## config.mk

```make
export PLATFORM = asap7
export DESIGN_NAME = line_rasterizer_flat
export DESIGN_NICKNAME = d
export VERILOG_FILES = /design/src/rtl/line_rasterizer_if.sv /design/src/rtl/line_rasterizer.sv /design/src/flat_wrapper.sv
export SDC_FILE = /design/constraint.sdc
export NUM_CORES = 1
export LEC_CHECK = 0
export BUFFER_PORTS_ARGS = -buffer_cell BUFx4_ASAP7_75t_R
export CORE_UTILIZATION = 25
export CORNER = TC
export DETAILED_ROUTE_END_ITERATION = 10
export GPL_TIMING_DRIVEN = 0
export PLACE_DENSITY = 0.4
export SETUP_SLACK_MARGIN = 15.0
export SYNTH_ARGS = -nofsm -noshare
export SYNTH_HDL_FRONTEND = slang
export SYNTH_SLANG_ARGS = --single-unit
```

## constraint.sdc

```tcl
# times in ps, capacitances in fF
create_clock -name clk -period 795 [get_ports clk]
set_input_delay 39.75 -clock clk [delete_from_list [all_inputs] [get_ports clk]]
set_output_delay 39.75 -clock clk [all_outputs]
set_load 2 [all_outputs]
```

## src/rtl/line_rasterizer_if.sv

```systemverilog
// Bundle between the plot controller / framebuffer write arbiter and the
// line rasteriser.
//   master : drives the line request (x1,y1,x2,y2,color,skip_first,start)
//            and the framebuffer acceptance (write_ready); observes status
//            and the pixel write port.
//   slave  : the rasteriser; accepts the request and drives ready, done,
//            write_enable, write_addr, write_data.
interface line_rasterizer_if #(
    parameter int HOR_ACTIVE_PIXELS = 640,
    parameter int VER_ACTIVE_PIXELS = 480,
    parameter int WRITE_DATA_WIDTH  = 1
);
    localparam int X_WIDTH          = $clog2(HOR_ACTIVE_PIXELS);
    localparam int Y_WIDTH          = $clog2(VER_ACTIVE_PIXELS);
    localparam int WRITE_ADDR_WIDTH = $clog2(HOR_ACTIVE_PIXELS * VER_ACTIVE_PIXELS);

    logic [X_WIDTH-1:0]          x1;
    logic [Y_WIDTH-1:0]          y1;
    logic [X_WIDTH-1:0]          x2;
    logic [Y_WIDTH-1:0]          y2;
    logic [WRITE_DATA_WIDTH-1:0] color;
    logic                        skip_first;
    logic                        start;
    logic                        ready;
    logic                        done;
    logic                        write_enable;
    logic                        write_ready;
    logic [WRITE_ADDR_WIDTH-1:0] write_addr;
    logic [WRITE_DATA_WIDTH-1:0] write_data;

    modport master (
        output x1, y1, x2, y2, color, skip_first, start, write_ready,
        input  ready, done, write_enable, write_addr, write_data
    );

    modport slave (
        input  x1, y1, x2, y2, color, skip_first, start, write_ready,
        output ready, done, write_enable, write_addr, write_data
    );
endinterface

```

## src/rtl/line_rasterizer.sv

```systemverilog
// Bresenham line rasteriser: draws (x1,y1)-(x2,y2) in any octant as a stream
// of single-pixel framebuffer writes with backpressure, clipping to the
// active area and optional first-pixel skip for polyline chaining.
// Ports:
//   clk  : clock, rising edge
//   rst  : synchronous active-high reset
//   bus  : line_rasterizer_if.slave (request, status, pixel write port)
//
// state | meaning
// IDLE  | ready for a new line; done pulses here for one cycle after a line
// SETUP | latched endpoints -> deltas, step directions, initial error
// DRAW  | present current pixel (or skip it), step on handshake
module line_rasterizer #(
    parameter int HOR_ACTIVE_PIXELS = 640,
    parameter int VER_ACTIVE_PIXELS = 480,
    parameter int WRITE_DATA_WIDTH  = 1
) (
    input  logic             clk,
    input  logic             rst,
    line_rasterizer_if.slave bus
);
    localparam int X_WIDTH          = $clog2(HOR_ACTIVE_PIXELS);
    localparam int Y_WIDTH          = $clog2(VER_ACTIVE_PIXELS);
    localparam int COORD_WIDTH      = (X_WIDTH > Y_WIDTH) ? X_WIDTH : Y_WIDTH;
    localparam int WRITE_ADDR_WIDTH = $clog2(HOR_ACTIVE_PIXELS * VER_ACTIVE_PIXELS);
    localparam int EW               = COORD_WIDTH + 2;

    localparam logic [X_WIDTH:0] HOR_LIM = (X_WIDTH + 1)'(HOR_ACTIVE_PIXELS);
    localparam logic [Y_WIDTH:0] VER_LIM = (Y_WIDTH + 1)'(VER_ACTIVE_PIXELS);

    typedef enum logic [1:0] {IDLE, SETUP, DRAW} state_t;
    state_t state, state_nx;

    logic [X_WIDTH-1:0]          x1_q, x2_q, x_q;
    logic [Y_WIDTH-1:0]          y1_q, y2_q, y_q;
    logic [WRITE_DATA_WIDTH-1:0] color_q;
    logic                        skip_q, first_q, done_q;
    logic                        sx_neg_q, sy_neg_q;
    logic signed [EW-1:0]        dx_q, dy_q, err_q;

    logic                 accept, ready_c, write_enable_c;
    logic                 writable, step, last;
    logic                 step_x, step_y;
    logic signed [EW-1:0] dx_raw, dy_raw, dx_abs, dy_negabs, err_nx;
    logic signed [EW:0]   e2, dx_ext, dy_ext;

    assign dx_raw    = $signed(EW'(x2_q)) - $signed(EW'(x1_q));
    assign dy_raw    = $signed(EW'(y2_q)) - $signed(EW'(y1_q));
    assign dx_abs    = dx_raw[EW-1] ? -dx_raw : dx_raw;
    // dy is kept as -|y2-y1| so the step tests read exactly as Bresenham's.
    assign dy_negabs = dy_raw[EW-1] ? dy_raw : -dy_raw;

    assign e2     = $signed({err_q, 1'b0});
    assign dx_ext = {dx_q[EW-1], dx_q};
    assign dy_ext = {dy_q[EW-1], dy_q};
    assign step_x = (e2 >= dy_ext);
    assign step_y = (e2 <= dx_ext);
    // Both corrections come from the same old err/e2 pair.
    assign err_nx = err_q + (step_x ? dy_q : {EW{1'b0}}) + (step_y ? dx_q : {EW{1'b0}});

    assign last     = (x_q == x2_q) && (y_q == y2_q);
    assign writable = (state == DRAW) && ({1'b0, x_q} < HOR_LIM) && ({1'b0, y_q} < VER_LIM)
                      && !(first_q && skip_q);
    // Clipped or skipped pixels still take one cycle.
    assign step     = (state == DRAW) && (!writable || bus.write_ready);
    assign accept   = bus.start && (state == IDLE);

    always_ff @(posedge clk) begin
        if (rst) state <= IDLE;
        else     state <= state_nx;
    end

    always_comb begin
        state_nx       = state;
        ready_c        = 1'b0;
        write_enable_c = 1'b0;
        case (state)
            IDLE: begin
                ready_c = 1'b1;
                if (bus.start) state_nx = SETUP;
            end
            SETUP: state_nx = DRAW;
            DRAW: begin
                write_enable_c = writable;
                if (step && last) state_nx = IDLE;
            end
            default: state_nx = IDLE;
        endcase
    end

    always_ff @(posedge clk) begin
        if (rst) begin
            x1_q     <= '0;
            y1_q     <= '0;
            x2_q     <= '0;
            y2_q     <= '0;
            x_q      <= '0;
            y_q      <= '0;
            color_q  <= '0;
            skip_q   <= 1'b0;
            first_q  <= 1'b0;
            done_q   <= 1'b0;
            sx_neg_q <= 1'b0;
            sy_neg_q <= 1'b0;
            dx_q     <= '0;
            dy_q     <= '0;
            err_q    <= '0;
        end else begin
            done_q <= step && last;
            if (accept) begin
                x1_q    <= bus.x1;
                y1_q    <= bus.y1;
                x2_q    <= bus.x2;
                y2_q    <= bus.y2;
                color_q <= bus.color;
                skip_q  <= bus.skip_first;
            end
            if (state == SETUP) begin
                dx_q     <= dx_abs;
                dy_q     <= dy_negabs;
                sx_neg_q <= dx_raw[EW-1];
                sy_neg_q <= dy_raw[EW-1];
                err_q    <= dx_abs + dy_negabs;
                x_q      <= x1_q;
                y_q      <= y1_q;
                first_q  <= 1'b1;
            end else if (step && !last) begin
                err_q   <= err_nx;
                first_q <= 1'b0;
                if (step_x) x_q <= sx_neg_q ? x_q - X_WIDTH'(1) : x_q + X_WIDTH'(1);
                if (step_y) y_q <= sy_neg_q ? y_q - Y_WIDTH'(1) : y_q + Y_WIDTH'(1);
            end
        end
    end

    assign bus.ready        = ready_c;
    assign bus.done         = done_q;
    assign bus.write_enable = write_enable_c;
    assign bus.write_data   = color_q;
    assign bus.write_addr   = WRITE_ADDR_WIDTH'(y_q) * WRITE_ADDR_WIDTH'(HOR_ACTIVE_PIXELS)
                              + WRITE_ADDR_WIDTH'(x_q);
endmodule

```

## src/flat_wrapper.sv

```systemverilog
// flat-port wrapper written by rule: the top's interface ports become plain ports
module line_rasterizer_flat 
#(
    parameter int HOR_ACTIVE_PIXELS = 640,
    parameter int VER_ACTIVE_PIXELS = 480,
    parameter int WRITE_DATA_WIDTH  = 1
)
  (clk, rst, bus_x1, bus_y1, bus_x2, bus_y2, bus_color, bus_skip_first, bus_start, bus_write_ready, bus_ready, bus_done, bus_write_enable, bus_write_addr, bus_write_data);
  line_rasterizer_if #(.HOR_ACTIVE_PIXELS(HOR_ACTIVE_PIXELS), .VER_ACTIVE_PIXELS(VER_ACTIVE_PIXELS), .WRITE_DATA_WIDTH(WRITE_DATA_WIDTH)) bus_i ();
  input  logic clk;
  input  logic rst;
  input wire logic [$bits(bus_i.x1)-1:0] bus_x1;
  input wire logic [$bits(bus_i.y1)-1:0] bus_y1;
  input wire logic [$bits(bus_i.x2)-1:0] bus_x2;
  input wire logic [$bits(bus_i.y2)-1:0] bus_y2;
  input wire logic [$bits(bus_i.color)-1:0] bus_color;
  input wire logic [$bits(bus_i.skip_first)-1:0] bus_skip_first;
  input wire logic [$bits(bus_i.start)-1:0] bus_start;
  input wire logic [$bits(bus_i.write_ready)-1:0] bus_write_ready;
  output wire logic [$bits(bus_i.ready)-1:0] bus_ready;
  output wire logic [$bits(bus_i.done)-1:0] bus_done;
  output wire logic [$bits(bus_i.write_enable)-1:0] bus_write_enable;
  output wire logic [$bits(bus_i.write_addr)-1:0] bus_write_addr;
  output wire logic [$bits(bus_i.write_data)-1:0] bus_write_data;
  assign bus_i.x1 = bus_x1;
  assign bus_i.y1 = bus_y1;
  assign bus_i.x2 = bus_x2;
  assign bus_i.y2 = bus_y2;
  assign bus_i.color = bus_color;
  assign bus_i.skip_first = bus_skip_first;
  assign bus_i.start = bus_start;
  assign bus_i.write_ready = bus_write_ready;
  assign bus_ready = bus_i.ready;
  assign bus_done = bus_i.done;
  assign bus_write_enable = bus_i.write_enable;
  assign bus_write_addr = bus_i.write_addr;
  assign bus_write_data = bus_i.write_data;
  line_rasterizer #(.HOR_ACTIVE_PIXELS(HOR_ACTIVE_PIXELS), .VER_ACTIVE_PIXELS(VER_ACTIVE_PIXELS), .WRITE_DATA_WIDTH(WRITE_DATA_WIDTH)) u_core (.clk(clk), .rst(rst), .bus(bus_i));
endmodule
```

==> impl_metrics.tcl, run 1 <==
set metrics [dict create \
    grt_use_total_pct 6.93 \
    path_buf_inv 2 \
    path_class "reg -> reg" \
    dr_wl_m3_um 1680 \
    cts.htree.levels 3 \
    coreArea_um2 481 \
    grt_max_degree 16 \
    crit_arrival_ps 791 \
    slew_violations 0 \
    clockBufferDepth 2 \
    seq_area_frac_synth_pct 23.3 \
    cp_slowest_cell "DFFHQNx2" \
    total_power_w 0.000834 \
    drc 0 \
    antennaDiodeCount 0 \
    dp_slack_ps -28.7 \
    critPathMaxStageDelay_ps 72 \
    synthesis.nets 1040 \
    fillers 2302 \
    dr_wl_m4_um 115 \
    status "complete, no violations" \
    min_from "bus_x1[2]" \
    clkSinkCount 97 \
    peakVddDrop_v 0.00116 \
    endpoint_kind "register" \
    cts_inserted_buffers 9 \
    clock_latency_ps 58 \
    synth.distinct_cells 47 \
    initial_core_util_pct 25.2 \
    cp_common_cell "MAJx2" \
    hold_class "in -> reg" \
    die_y_um 24.0 \
    dp_hpwl_um 2730 \
    ios 67 \
    top_layer "M5" \
    syn_area_per_cell_um2 0.126 \
    finalHoldViolations 0 \
    overflow 0 \
    layout-drive-gt1-share_pct 44.8 \
    rsz0062_at_grt "false" \
    reg2reg_from "u_core.err_q[2]" \
    gp_congestion 0.572 \
    worstMarginPinSlew_ps 163 \
    final-setup-viol-count 0 \
    cap_violations 0 \
    area_growth_pct 12.4 \
    grt_pass1_wl_um 4870 \
    setup_ws_ps 50.2 \
    crit_family "compound AO/OA/AOI/OAI gates" \
    clock.fmax_mhz 1340 \
    viasPerCell 7.15 \
    detail_route.iter0.violations 227 \
    synthCells 964 \
    fin_crit_sh_pct 93.7 \
    ant_nets 0 \
    p_leak_nw 118 \
    m2_length_um 1460 \
    crit_fanout 10 \
    crit_required_ps 841 \
    max_slew_margin_pct 49.1 \
    finalNetCount 1125 \
    power_density_nw_per_um2 6120 \
    port_buffers 65 \
    holdWs_ps 18.9 \
    grt_pass1_vias 7963 \
    worstSetupStartpointType "register" \
    die_area_um2 577 \
    vias 8691 \
    skew_ps 4.04 \
    first_pass_iters 4 \
    routed_wl_um 3330 \
    clk_pin_slew_ps 20 \
    mappedNetlistArea_um2 121 \
    ys_ff_latch 97 \
    worstPathCellList "INVx2 > AO22x1 > AO21x1 > AO222x2 > NAND3x1 > AND2x2 > MAJx2 > BUFx4f > OR2x2 > FAx1 > NAND2x1 > FAx1 > MAJx2 > AO221x1 > AO31x2 > AOI21x1 > MAJx2 > OR3x1 > OA211x2 > OAI21x1 > AO21x1 > OA211x2" \
    min_period_ps 745 \
    fp-row-count 81 \
    avgRoutedWirePerCell_um 2.74 \
    cts-root-buf "BUFx8" \
    cts_tree "done" \
    yosysWarnings 1 \
    crit_start "u_core.err_q[2]" \
    dieWidth_um 24.0 \
]
synth_stat cells (all sizes together):
master | instances | area, um2
AOI22 | 2 | 0.292
AOI21 | 19 | 2.22
BUF | 59 | 4.75
AO21 | 60 | 5.26
OA31 | 2 | 0.437
NOR3 | 2 | 0.321
MAJ | 26 | 3.41
OA21 | 34 | 3.47
AND5 | 3 | 0.350
AO222 | 3 | 0.525
OR4 | 10 | 1.04
OAI22 | 4 | 0.583
XNOR2 | 101 | 16.3
OA22 | 1 | 0.146
OR3 | 28 | 2.45
OA33 | 2 | 0.292
OAI21 | 12 | 1.40
INV | 118 | 5.18
AND4 | 11 | 1.12
NAND2 | 73 | 6.39
OR5 | 1 | 0.117
AO22 | 7 | 0.919
DFFHQN | 97 | 28.3
OA211 | 84 | 9.80
XOR2 | 27 | 4.33
AND3 | 32 | 2.80
NAND3 | 1 | 0.160
AO32 | 9 | 1.05
NOR2 | 44 | 3.85
AO221 | 13 | 1.91
OR2 | 13 | 1.14
AOI211 | 5 | 0.875
AOI221 | 2 | 0.408
FA | 32 | 6.53
OA221 | 1 | 0.233
AND2 | 21 | 1.84
AO31 | 5 | 1.17
placed cells by master (no fill, tap or decap), types with 26 or more instances in the layout:
cell | Yosys | layout
BUFx2 | 52 | 52
OR3x1 | 28 | 28
AND3x1 | 32 | 32
OA211x2 | 84 | 84
XOR2x2 | 27 | 27
BUFx4 | 0 | 65
NAND2x1 | 73 | 73
NOR2x1 | 44 | 44
DFFHQNx1 | 97 | 95
FAx1 | 32 | 32
AO21x1 | 59 | 59
XNOR2x2 | 97 | 97
OA21x2 | 34 | 34
INVx1 | 117 | 116
MAJx2 | 26 | 26
stage by stage:
stage | cell area [um2] | std cells | utilization [%] | TNS (ps)
6_report | 136 | 1216 | 28.4 | 0
3_5_place_dp | 133 | 1191 | 27.6 | -28.7
3_3_place_gp | 133 | 1191 | 27.6 | -22.4
4_1_cts | 136 | 1214 | 28.3 | 0
2_1_floorplan | 121 | 964 | - | 0
5_1_grt | 136 | 1216 | 28.4 | 0
routing by layer:
metal  track usage [%]  vias up
M7                   0        -
M6                   0        0
M5                1.61        0
M4                1.09       53
M3                14.5      267
M2                16.3     4970
M1                   -     3401
flip-flops by register name, indices dropped and copies added (netlist names), 10 cells and up:
signal / flops
u_core.err_q: 12
u_core.dx_q: 10
u_core.x1_q: 10
u_core.x_q: 10
u_core.dy_q: 10
u_core.x2_q: 10
kinds of logic after synthesis:
| family | Yosys count | share of synthesized area, % |
|---|---|---|
| compound gates | 265 | 25.5 |
| simple gates | 239 | 17.8 |
| flops | 97 | 23.3 |
| buf+inv | 177 | 8.19 |
| fa+ha+maj | 58 | 8.20 |
| xor+xnor | 128 | 17.0 |
layout make-up:
class | instances | area [um2] | area share, %
flip-flops and latches | 97 | 28.3 | 20.8
repair buffers | 74 | 7.42 | 5.44
clock inverters | 1 | 0.117 | 0.0855
inverters | 118 | 5.19 | 3.81
well taps | 162 | 4.72 | 3.46
multi-input cells | 690 | 83.1 | 60.9
clock buffers | 15 | 2.73 | 2.00
plain buffers | 59 | 4.80 | 3.52
power breakdown:
group	leakage (nW)	total, W	internal, W	switching (W)
registers	21.9	0.000189	0.000168	0.0000214
logic	92.4	0.000523	0.000270	0.000253
clock network	3.97	0.000122	0.0000683	0.0000541
total	118	0.000834	0.000506	0.000328
final timing paths:
| kind | to | slack [ps] | cells past startpoint |
|---|---|---|---|
| hold / removal | u_core.x1_q[2] | 19 | 2 |
| setup reg to reg | u_core.err_q[11] | 50 | 22 |
| setup / recovery | u_core.err_q[11] | 50 | 22 |
| hold reg to reg | u_core.dx_q[9] | 78 | 1 |
what timing repair did:
action,CTS,global route
pin swaps,4,1
hold buffers,0,0
endpoints found under the setup margin,1,1
setup buffers,7,2
endpoints found under the hold margin,0,0
resized for setup,2,3
Note: power is estimated with default switching activity, not from simulation.
==> run 2: changes to the inputs <==
--- a/config.mk
+++ b/config.mk
@@ -11,7 +11,8 @@
 export DETAILED_ROUTE_END_ITERATION = 10
 export GPL_TIMING_DRIVEN = 0
 export PLACE_DENSITY = 0.4
-export SETUP_SLACK_MARGIN = 15.0
+export REMOVE_ABC_BUFFERS = 1
+export SETUP_SLACK_MARGIN = 20.0
 export SYNTH_ARGS = -nofsm -noshare
 export SYNTH_HDL_FRONTEND = slang
 export SYNTH_SLANG_ARGS = --single-unit
==> run 2 against run 1 <==
Largest cell class unchanged. Power is 3.4% lower. Hold slack worse by 1.6 ps. Highest routed layer unchanged. Via count decreased by 2.9%. Critical path depth is 1 lower. Final cell count fell by 4.3%. Critical path type unchanged. Sequential power is 3% higher. Register-to-register slack gained 5 ps. Wire length down 11%. Worst setup slack better by 4.6 ps. Maximum frequency increased by 0.63%. Critical endpoint unchanged.
==> impl_metrics.tcl, run 2 (synthesis results as in run 1) <==
set metrics [dict create \
    cts.htree.levels 3 \
    gp_congestion 0.541 \
    ios 67 \
    routed_wl_um 2970 \
    viasPerCell 7.25 \
    detail_route.iter0.violations 223 \
    p_int_w 0.000483 \
    dieWidth_um 24.0 \
    final-setup-viol-count 0 \
    largest_reg_flops 12 \
    cts-root-buf "BUFx8" \
    p_leak_nw 114 \
    holdWs_ps 17.3 \
    p_sw_share_pct 40.0 \
    path_class "reg -> reg" \
    grt_pass1_vias 7941 \
    grt_pass1_wl_um 4500 \
    crit_arrival_ps 787 \
    status "complete, no violations" \
    max_slew_margin_pct 43.9 \
    m2_length_um 1310 \
    rsz0062_at_grt "false" \
    fp-row-count 81 \
    cts_inserted_buffers 9 \
    ff_latch_area_um2 28.3 \
    die_y_um 24.0 \
    initial_core_util_pct 25.2 \
    worstSetupStartpointType "register" \
    layout_commonest_cell "INVx1" \
    p_seq_share_pct 24.0 \
    drc 0 \
    final_area_um2 133 \
    endpoint_kind "register" \
    grt_max_degree 38 \
    power_density_nw_per_um2 6050 \
    dr_wl_m4_um 95 \
    clock_latency_ps 60 \
    placed_area_um2 130 \
    cts_tree "done" \
    clockBufferDepth 2 \
    finalHoldViolations 0 \
    die_area_um2 577 \
    fin_crit_sh_pct 93.1 \
    overflow 0 \
    dr_wl_m3_um 1510 \
    skew_ps 4.06 \
    finalNetCount 1073 \
    clkPwrFrac_pct 13.8 \
    port_buffers 66 \
    ctsHoldBuffers 0 \
    worstMarginPinSlew_ps 180 \
    fillers 2190 \
    clock.fmax_mhz 1350 \
    ant_nets 0 \
    hold_class "in -> reg" \
    crit_required_ps 842 \
    avgRoutedWirePerCell_um 2.55 \
    vias 8442 \
    comb_power_share_pct 62.1 \
    layout-drive-gt1-share_pct 41.8 \
    multi_input_area_um2 83.1 \
    grt_use_total_pct 6.25 \
    dp_hpwl_um 2310 \
    min_period_ps 740 \
    crit_fanout 15 \
    largest_register "u_core.err_q" \
    slew_violations 0 \
    clk_pin_slew_ps 21 \
    first_pass_iters 4 \
    peakVddDrop_v 0.00134 \
    cap_violations 0 \
    layout_common_cells "INVx1 (115), XNOR2x2 (97), DFFHQNx1 (97)" \
    area_growth_pct 9.81 \
    coreArea_um2 481 \
    switchingPower_w 0.000322 \
    antennaDiodeCount 0 \
    clkSinkCount 97 \
]
run 2: cell type report:
class,instances,area share (%)
clock inverters,4,0.460
repair buffers,81,6.92
flip-flops and latches,97,21.2
clock buffers,12,1.54
well taps,162,3.55
inverters,118,3.91
multi-input cells,690,62.4
run 2: timing repair:
action | CTS | global route
gates resized for setup | 0 | 2
endpoints found under the setup margin | 1 | 1
setup buffers | 6 | 1
pin swaps | 4 | 2
run 2: metal layers:
layer  up-vias  track usage (%)  share of wire [%]
M7           -                0                  0
M6           0                0                  0
M5           0             1.50                2.0
M4          47             1.24                3.2
M3         214             13.1                 51
M2        4880             14.4                 44
M1        3301                -                  -
run 2: power by group through the flow:
stage          combinational (W)  clock, W  sequential [W]
4_1_cts                 0.000505  0.000113        0.000194
3_3_place_gp            0.000496         0        0.000200
5_1_grt                 0.000526  0.000118        0.000195
3_5_place_dp            0.000497         0        0.000200
2_1_floorplan           0.000432         0        0.000194
6_report                0.000500  0.000112        0.000194
run 2: worst max-delay path, cell delays in order (launching register included):
cell and delay [ps]:
DFFHQNx1 75, INVx2 26, AO22x1 33, AO21x1 24, AO222x2 44, NAND3x1 18, AND2x2 24, MAJx3 50
OR2x2 34, FAx1 56, NAND2x1 26, FAx1 39, MAJx2 36, AO221x1 33, AO31x2 25, AOI21x1 14
MAJx2 38, OR3x1 30, OA211x2 36, OAI21x1 14, AO21x1 20, OA211x2 25
run 2: path summary, 6_finish.rpt:
| path | from | slack [ps] | cells past startpoint | to |
|---|---|---|---|---|
| worst max-delay path | u_core.err_q[2] | 55 | 21 | u_core.err_q[11] |
| worst min-delay path | bus_x2[3] | 17 | 2 | u_core.x2_q[3] |
| worst max register to register | u_core.err_q[2] | 55 | 21 | u_core.err_q[11] |
| worst min register to register | u_core.first_q | 78 | 2 | u_core.first_q |
run 2: stage by stage:
step / TNS [ps] / cells / worst slack, ps / utilization [%] / total power, W
CTS: 0 / 1163 / 24.6 / 27.7 / 0.000812
floorplan: 0 / 905 / 60.9 / - / 0.000626
global placement: -7.31 / 1133 / -7.31 / 26.6 / 0.000695
finish: 0 / 1164 / 54.8 / 27.7 / 0.000805
detailed placement: -9.61 / 1141 / -9.61 / 27.0 / 0.000697
global route: 0 / 1164 / 25.3 / 27.7 / 0.000840
==> run 3: changes to the inputs <==
--- a/config.mk
+++ b/config.mk
@@ -5,11 +5,11 @@
 export SDC_FILE = /design/constraint.sdc
 export NUM_CORES = 1
 export LEC_CHECK = 0
+export ABC_AREA = 1
 export BUFFER_PORTS_ARGS = -buffer_cell BUFx4_ASAP7_75t_R
 export CORE_UTILIZATION = 25
 export CORNER = TC
 export DETAILED_ROUTE_END_ITERATION = 10
-export GPL_TIMING_DRIVEN = 0
 export PLACE_DENSITY = 0.4
 export REMOVE_ABC_BUFFERS = 1
 export SETUP_SLACK_MARGIN = 20.0
==> run 3 against run 2 <==
Die area up 4.4%. Critical endpoint unchanged. Register-to-register slack better by 90 ps. Maximum frequency grew 14%. Wire length is 2.9% higher. First-iteration DRC count shrank 47%. Final cell count increased by 9.0%. Critical path type unchanged. Design area increased by 3.5%.
==> impl_metrics.tcl, run 3 <==
set metrics [dict create \
    yosys.area.top_type_share_pct 22.2 \
    detail_route.iter0.violations 119 \
    post_cts_resized 0 \
    fp-row-count 83 \
    crit_arrival_ps 698 \
    endpoint_kind "register" \
    finalNetCount 1174 \
    power_density_nw_per_um2 6070 \
    overflow 0 \
    clock.fmax_mhz 1540 \
    cts_inserted_buffers 9 \
    yosysWarnings 1 \
    synth_compound_area_share_pct 27.1 \
    grt_pass1_wl_um 4690 \
    p_leak_nw 118 \
    synth-main-ff-cell "DFFHQNx1" \
    synth.distinct_cells 39 \
    synth_adder_area_share_pct 6.17 \
    worstSetupStartpointType "register" \
    synth_most_common_cell "INVx1" \
    path_class "reg -> reg" \
    seq_area_frac_synth_pct 22.2 \
    first_pass_iters 4 \
    largest_reg_flops 12 \
    coreArea_um2 505 \
    ios 67 \
    rsz0062_at_grt "false" \
    clock_latency_ps 61 \
    dieWidth_um 24.6 \
    ant_nets 0 \
    port_buffers 66 \
    crit_required_ps 842 \
    cap_violations 0 \
    finalHoldViolations 0 \
    synthTopCellsByCount "INVx1 (149), OA21x2 (116), NOR2x1 (104)" \
    crit_fanout 11 \
    dp_slack_ps 138 \
    worstMarginPinSlew_ps 240 \
    final_area_um2 138 \
    synth_top_cell_by_area "DFFHQNx1" \
    avgRoutedWirePerCell_um 2.41 \
    max_slew_margin_pct 24.8 \
    setup_ws_ps 145 \
    clkSinkCount 97 \
    grt_use_total_pct 6.24 \
    initial_core_util_pct 25.2 \
    skew_ps 5.81 \
    synth_area_leaders "DFFHQNx1 (22%), OA21x2 (9.3%), XOR2x2 (8.3%)" \
    synthCells 1068 \
    cts-root-buf "BUFx8" \
    cts_setup_buffers 0 \
    syn_area_per_cell_um2 0.119 \
    area_growth_pct 8.43 \
    yosys.area_share.simple_pct 20.1 \
    drc 0 \
    finish.utilization_pct 27.3 \
    fin_crit_sh_pct 81.8 \
    placed_area_um2 135 \
    die_y_um 24.6 \
    viasPerCell 6.78 \
    dp_hpwl_um 2400 \
    grt_max_degree 58 \
    cts_tree "done" \
    clk_pin_slew_ps 20 \
    hold_class "in -> reg" \
    vias 8602 \
    setup_tns_ps 0 \
    synth_comb_area_leader "compound AO/OA/AOI/OAI gates" \
    ys_ff_latch 97 \
    ff2ff_setup_slack_ps 145 \
    grt_pass1_vias 8275 \
    routed_wl_um 3050 \
    final-setup-viol-count 0 \
    clockBufferDepth 2 \
    ctsHoldBuffers 0 \
    largest_register "u_core.err_q" \
    peakVddDrop_v 0.00148 \
    synth-xor-area-share_pct 15.6 \
    cts.htree.levels 3 \
    min_period_ps 650 \
    layout-drive-gt1-share_pct 35.9 \
    layout_common_cells "INVx1 (146), OA21x2 (116), NOR2x1 (104)" \
    antennaDiodeCount 0 \
    async_reset_ff_share_pct 0 \
    die_area_um2 603 \
    layout_commonest_cell "INVx1" \
    slew_violations 0 \
    gp_congestion 0.546 \
    status "complete, no violations" \
    mappedNetlistArea_um2 127 \
]
==> run 3: cell types whose count changed after synthesis, moves of 39 or more <==
cell     before  now
OA21x2       34  116
OA211x2      84    8
NOR2x1       44  104
AOI21x1      19   75
XNOR2x2      97   52
XOR2x2       27   66
==> run 3: routing by layer <==
| layer | wire [um] | vias up | GRT usage (%) |
|---|---|---|---|
| M5 | 62 | 0 | 1.53 |
| M6 | 0 | 0 | 0 |
| M3 | 1530 | 201 | 13.0 |
| M1 | - | 3422 | - |
| M7 | 0 | - | 0 |
| M4 | 83 | 51 | 1.14 |
| M2 | 1380 | 4928 | 14.6 |
==> run 3: logic make-up after synthesis <==
family / count (synthesis)
flops: 97
compound gates: 322
buf+inv: 210
simple gates: 274
fa+ha+maj: 42
xor+xnor: 123
==> run 3: power breakdown <==
group | leakage [nW] | internal, W | switching [W] | total, W
combinational | 92.2 | 0.000233 | 0.000290 | 0.000523
clock | 3.91 | 0.0000672 | 0.0000547 | 0.000122
sequential | 21.8 | 0.000168 | 0.0000236 | 0.000191
==> run 3: critical path: stages, from the launching register on <==
cell and delay, ps:
DFFHQNx1 65, INVx1 30, NOR2x1 21, AO21x1 28, NOR2x1 10, AND3x1 32, NAND3x1 16, AO22x1 30
OA21x2 37, OR2x2 37, FAx1 36, INVx1 19, OR2x2 32, FAx1 32, AND3x1 38, OA21x2 28
NAND2x1 8, AO22x1 34, OAI21x1 21, AOI21x1 13, OAI21x1 14, XOR2x2 24, AOI21x1 10, AOI21x1 16
==> run 3: metrics by stage <==
stage          instances  total power, W  hold slack (ps)
2_1_floorplan       1017        0.000654             34.5
3_3_place_gp        1253        0.000726             68.9
3_5_place_dp        1253        0.000726             69.0
4_1_cts             1269        0.000846           0.0839
5_1_grt             1269        0.000877            0.138
6_report            1269        0.000837             5.38
==> run 3: final cells by class <==
class	instances	area [um2]
multi-input cells	761	87.7
flip-flops and latches	97	28.3
repair buffers	70	7.09
fillers	2371	367
clock inverters	2	0.146
well taps	166	4.84
clock buffers	14	2.65
inverters	159	7.17
==> run 3: worst paths after layout <==
check             startpoint               end  cells past startpoint
min reg2reg  u_core.err_q[9]   u_core.err_q[9]                      2
min                bus_start   u_core.state[0]                      2
max reg2reg  u_core.err_q[8]  u_core.err_q[11]                     23
max          u_core.err_q[8]  u_core.err_q[11]                     23
